**config.mk**
```make
export PLATFORM = ihp-sg13g2
export DESIGN_NAME = tcm_arbiter
export DESIGN_NICKNAME = d
export VERILOG_FILES = /design/src/rtl/tcm_arbiter.sv
export SDC_FILE = /design/constraint.sdc
export NUM_CORES = 1
export LEC_CHECK = 0
export BUFFER_PORTS_ARGS = -buffer_cell sg13g2_buf_2
export CAP_MARGIN = 20
export CELL_PAD_IN_SITES_DETAIL_PLACEMENT = 1
export CELL_PAD_IN_SITES_GLOBAL_PLACEMENT = 1
export CORE_ASPECT_RATIO = 0.5
export CORE_UTILIZATION = 16
export CTS_CLUSTER_DIAMETER = 40
export DETAILED_ROUTE_END_ITERATION = 8
export HOLD_SLACK_MARGIN = 0.15
export PLACE_DENSITY_LB_ADDON = 0.3
export SYNTH_ARGS = -nofsm -noshare
export SYNTH_HDL_FRONTEND = slang
export SYNTH_SLANG_ARGS = --single-unit
```
**constraint.sdc**
```tcl
create_clock -name clk -period 1.1 [get_ports clk]
set_input_delay 0.11 -clock clk [delete_from_list [all_inputs] [get_ports clk]]
set_output_delay 0.11 -clock clk [all_outputs]
set_load 0.01 [all_outputs]
```
**src/rtl/tcm_arbiter.sv**
```systemverilog
// Shares the TCM between ibus and dbus; dbus has priority, ibus gets a grant after at most MAX_D_STREAK dbus wins.
// Requests pass through combinationally, resp one cycle later; a losing master holds req until it sees gnt.
`ifndef BUS_WIDTH
`define BUS_WIDTH 32
`endif
`ifndef BUS_ACC_WIDTH
`define BUS_ACC_WIDTH 2
`endif

module tcm_arbiter #(
  parameter int ADDR_WIDTH   = 14,
  parameter int MAX_D_STREAK = 4
) (
  input  logic                      clk,
  input  logic                      rstn,
  input  logic [ADDR_WIDTH-1:0]     i_addr,
  input  logic                      i_w_rb,
  input  logic [`BUS_ACC_WIDTH-1:0] i_acc,
  input  logic                      i_req,
  output logic                      i_gnt,
  output logic [`BUS_WIDTH-1:0]     i_rdata,
  output logic                      i_resp,
  output logic                      i_fault,
  input  logic [ADDR_WIDTH-1:0]     d_addr,
  input  logic                      d_w_rb,
  input  logic [`BUS_ACC_WIDTH-1:0] d_acc,
  input  logic [`BUS_WIDTH-1:0]     d_wdata,
  input  logic                      d_req,
  output logic                      d_gnt,
  output logic [`BUS_WIDTH-1:0]     d_rdata,
  output logic                      d_resp,
  output logic                      d_fault,
  output logic [ADDR_WIDTH-1:0]     t_addr,
  output logic                      t_w_rb,
  output logic [`BUS_ACC_WIDTH-1:0] t_acc,
  output logic [`BUS_WIDTH-1:0]     t_wdata,
  output logic                      t_req,
  input  logic [`BUS_WIDTH-1:0]     t_rdata,
  input  logic                      t_resp,
  input  logic                      t_fault
);

  localparam logic [3:0] STREAK_MAX = 4'(MAX_D_STREAK);

  typedef enum logic {OWN_I = 1'b0, OWN_D = 1'b1} owner_e;

  logic [3:0] streak;
  logic       owner_v;
  owner_e     owner_id;
  logic       i_win;
  logic       d_win;
  logic       i_wr_fault;

  always_comb begin
    i_win      = i_req & (~d_req | (streak == STREAK_MAX));
    d_win      = d_req & ~i_win;
    i_wr_fault = i_win & i_w_rb;
    // ibus writes are refused here and never reach the TCM
    t_req      = d_win | (i_win & ~i_w_rb);
    t_addr     = d_addr;
    t_w_rb     = d_w_rb;
    t_acc      = d_acc;
    t_wdata    = d_wdata;
    if (i_win) begin
      t_addr  = i_addr;
      t_w_rb  = i_w_rb;
      t_acc   = i_acc;
      t_wdata = '0;
    end
  end

  assign i_gnt   = i_win;
  assign d_gnt   = d_win;
  assign i_fault = i_wr_fault | (i_win & t_req & t_fault);
  assign d_fault = d_win & t_fault;

  // rstn gates delivery so a transaction accepted just before reset is dropped
  assign i_resp  = rstn & t_resp & owner_v & (owner_id == OWN_I);
  assign d_resp  = rstn & t_resp & owner_v & (owner_id == OWN_D);
  assign i_rdata = t_rdata;
  assign d_rdata = t_rdata;

  always_ff @(posedge clk) begin
    if (!rstn) begin
      streak   <= '0;
      owner_v  <= 1'b0;
      owner_id <= OWN_I;
    end else begin
      owner_v  <= t_req & ~t_fault;
      owner_id <= d_win ? OWN_D : OWN_I;
      if (d_win & i_req) begin
        if (streak != STREAK_MAX) streak <= streak + 4'd1;
      end else if (i_win | d_win) begin
        streak <= '0;
      end
    end
  end

endmodule

```
==> impl_metrics.py <==
metrics = {
    "power": {
        "ir_drop_v": 0.00398,
        "power.density_mw_per_mm2": 329,
        "p_leak_nw": 498,
        "total_power_mw": 0.972,
    },
    "sta": {
        "min_period_over_period": 1.02,
        "finalHoldViolCount": 0,
        "worst_pin_slew_ns": 0.165,
        "slew_headroom": 0.934,
        "fmax_ghz": 0.889,
        "fin_tns_setup_ns": -0.307,
        "setup_viol": 31,
        "drv_fanout": 0,
        "finalClockSkew_ns": 0.00150,
        "fin_crit_ns": 1.13,
        "setup_ws_ns": -0.0255,
        "holdWs_ns": 0.187,
        "rsz0062_at_grt": "true",
        "maxSlewViolCount": 0,
    },
    "global_route": {
        "grt_antenna_before_repair": 0,
        "grt_pass1_vias": 1352,
        "grt-ovfl-total": 0,
        "use_metal4": 0.00176,
        "grt_max_degree": 9,
        "grtUsagemetal2": 0.150,
        "grt_busiest_layer": "Metal2",
        "use_metal3": 0.0461,
        "grt_use_total": 0.0456,
        "grt_pass1_wl_mm": 10.9,
    },
    "worst_setup_path": {
        "timing.rr.start": "streak[2]",
        "crit_arrival_ns": 1.02,
        "reg2reg_to": "streak[2]",
        "rrSetupSlack_ns": 0.17,
        "criticalPathCategory": "reg -> out",
        "path_max_fanout": 7,
        "cp-start-kind": "flip-flop",
        "cp_data_required_time_ns": 0.99,
        "reg2reg_depth": 7,
        "end_kind": "output pin",
    },
    "finish": {
        "final_layout_size_suffix_gt1_frac": 0.580,
        "layout.nets": 363,
        "antenna_cells": 0,
        "finalNonFillerCells": 257,
        "final_area_mm2": 0.00296,
        "syn2layout_area_growth_pct": 56.7,
        "final_util": 0.269,
    },
    "drt": {
        "ant_nets": 0,
        "drt_iter0_markers": 47,
        "drc_errors": 0,
        "wl_mm": 7.69,
        "wl_per_cell_um": 29.9,
        "viasPerCell": 4.91,
        "vias": 1261,
        "dr.pass1.iters": 4,
    },
    "floorplan": {
        "die_area_mm2": 0.0211,
        "die_y_um": 112,
        "rows": 19,
        "core-area_mm2": 0.0110,
        "ios": 224,
        "die_w_um": 189,
        "start_util": 0.172,
        "nWellTaps": 0,
    },
    "hold_path": {
        "worstHoldPathCells": 3,
        "hp-start": "t_fault",
        "worstHoldPathType": "in -> reg",
        "whs_endpoint": "owner_v",
    },
    "cts": {
        "cts_sinks": 6,
        "htree_levels": 1,
        "ctsHoldBuffers": 0,
        "clk_path_buf_depth": 2,
        "cts_tree": "built",
        "cts_buffers": 3,
        "cts-root-buf": "buf_8",
        "clkSlewWorstSetupHoldPaths_ns": 0.02,
        "clk_latency_ns": 0.12,
    },
    "placed_design": {
        "placed_cell_area_mm2": 0.00262,
        "gp_congestion": 0.475,
        "portBuffers": 127,
        "pre_cts_slack_ns": 0.0537,
        "post-place-cells": 248,
        "dp_hpwl_mm": 6.86,
    },
    "synthesis": {
        "synth_most_common_cell": "buf_1",
        "synthTopCellsByCount": "buf_1 (64), and2_1 (35), mux2_1 (17)",
        "yosysTopAreaCell": "buf_1",
        "ys_ff_latch": 6,
        "netlist-cell-type-count": 23,
        "yosys-top-cells-area": "buf_1 (25%), and2_1 (17%), mux2_1 (16%)",
        "yosys_warnings": 1,
        "ys.flop_type": "dfrbpq_1",
        "synth_top_area_share": 0.246,
        "netlist_area_mm2": 0.00189,
        "syn_area_per_cell_um2": 11.1,
        "synth_seq_area_share": 0.156,
        "syn-instance-count": 170,
    },
    "run_status": {
        "outcome": "complete, but fails checks",
        "violations": "setup timing",
    },
    "job": {
        "cap_violations": 0,
    },
}
## worst max-delay path by stage
stage,startpoint,end
2_1_floorplan,streak[2],t_acc[0]
3_3_place_gp,streak[2],t_addr[0]
3_5_place_dp,streak[2],t_addr[5]
4_1_cts,streak[2],t_wdata[25]
5_1_grt,streak[2],t_addr[2]
6_report,streak[2],t_wdata[25]
## power breakdown
group / switching (mW) / total (mW) / internal (mW)
Clock: 0.0672 / 0.267 / 0.200
Sequential: 0.00159 / 0.304 / 0.302
Combinational: 0.158 / 0.401 / 0.243
## sequential cells by signal, summed over array words and instances (netlist names)
signal	cells
streak	4
owner_id	1
owner_v	1
## what timing repair did
action / CTS / global route
resized for setup: 16 / 8
pin swaps: 9 / 2
setup buffers: 6 / 0
setup endpoints to repair: 34 / 44
## layout by cell type, fill, tap and decap left out
cell,instances
buf_8,13
and3_1,1
dfrbpq_1,6
nor2_2,2
tiehi,6
a21oi_2,1
nor2b_1,3
nor2b_2,1
and2_1,35
inv_1,4
a21oi_1,2
buf_2,127
buf_16,2
inv_2,1
nand3_1,2
nand2b_2,1
a22oi_1,3
mux2_1,17
buf_1,10
nor3_1,1
xor2_1,1
or2_1,2
nor2_1,6
nand2_1,4
o21ai_1,3
nand2_2,1
nand2b_1,2
## metal layers
metal   up-vias  wire (µm)
Metal1      646          -
Metal2      584       5700
Metal3       31       1910
Metal4        0         90
Metal5        -          0
## area by class of cell
cell class	instances	area, µm²
Fill cell	869	8040
Timing Repair Buffer	149	1550
Multi-Input combinational cell	88	969
Sequential cell	6	294
Clock buffer	3	70.8
Tie cell	6	43.5
Inverter	5	29.0
## kinds of logic after synthesis
| group | after synthesis | synth area share |
|---|---|---|
| AOI/OAI and AO/OA | 9 | 0.0461 |
| xor gates and xnor gates | 1 | 0.00769 |
| buffers and inverters | 75 | 0.336 |
| DFF | 6 | 0.156 |
| muxes | 17 | 0.163 |
| other | 1 | 0.00385 |
| and+or+nand+nor | 61 | 0.288 |
## critical path, cell delays in order, from the launching register on
cell and delay (ns):
dfrbpq_1 0.17, nor2b_2 0.12, a21oi_2 0.06, nand2b_2 0.11
buf_8 0.10, buf_8 0.09, buf_8 0.07, and2_1 0.08
buf_2 0.09
No activity file was read; power rests on OpenSTA's default activity.
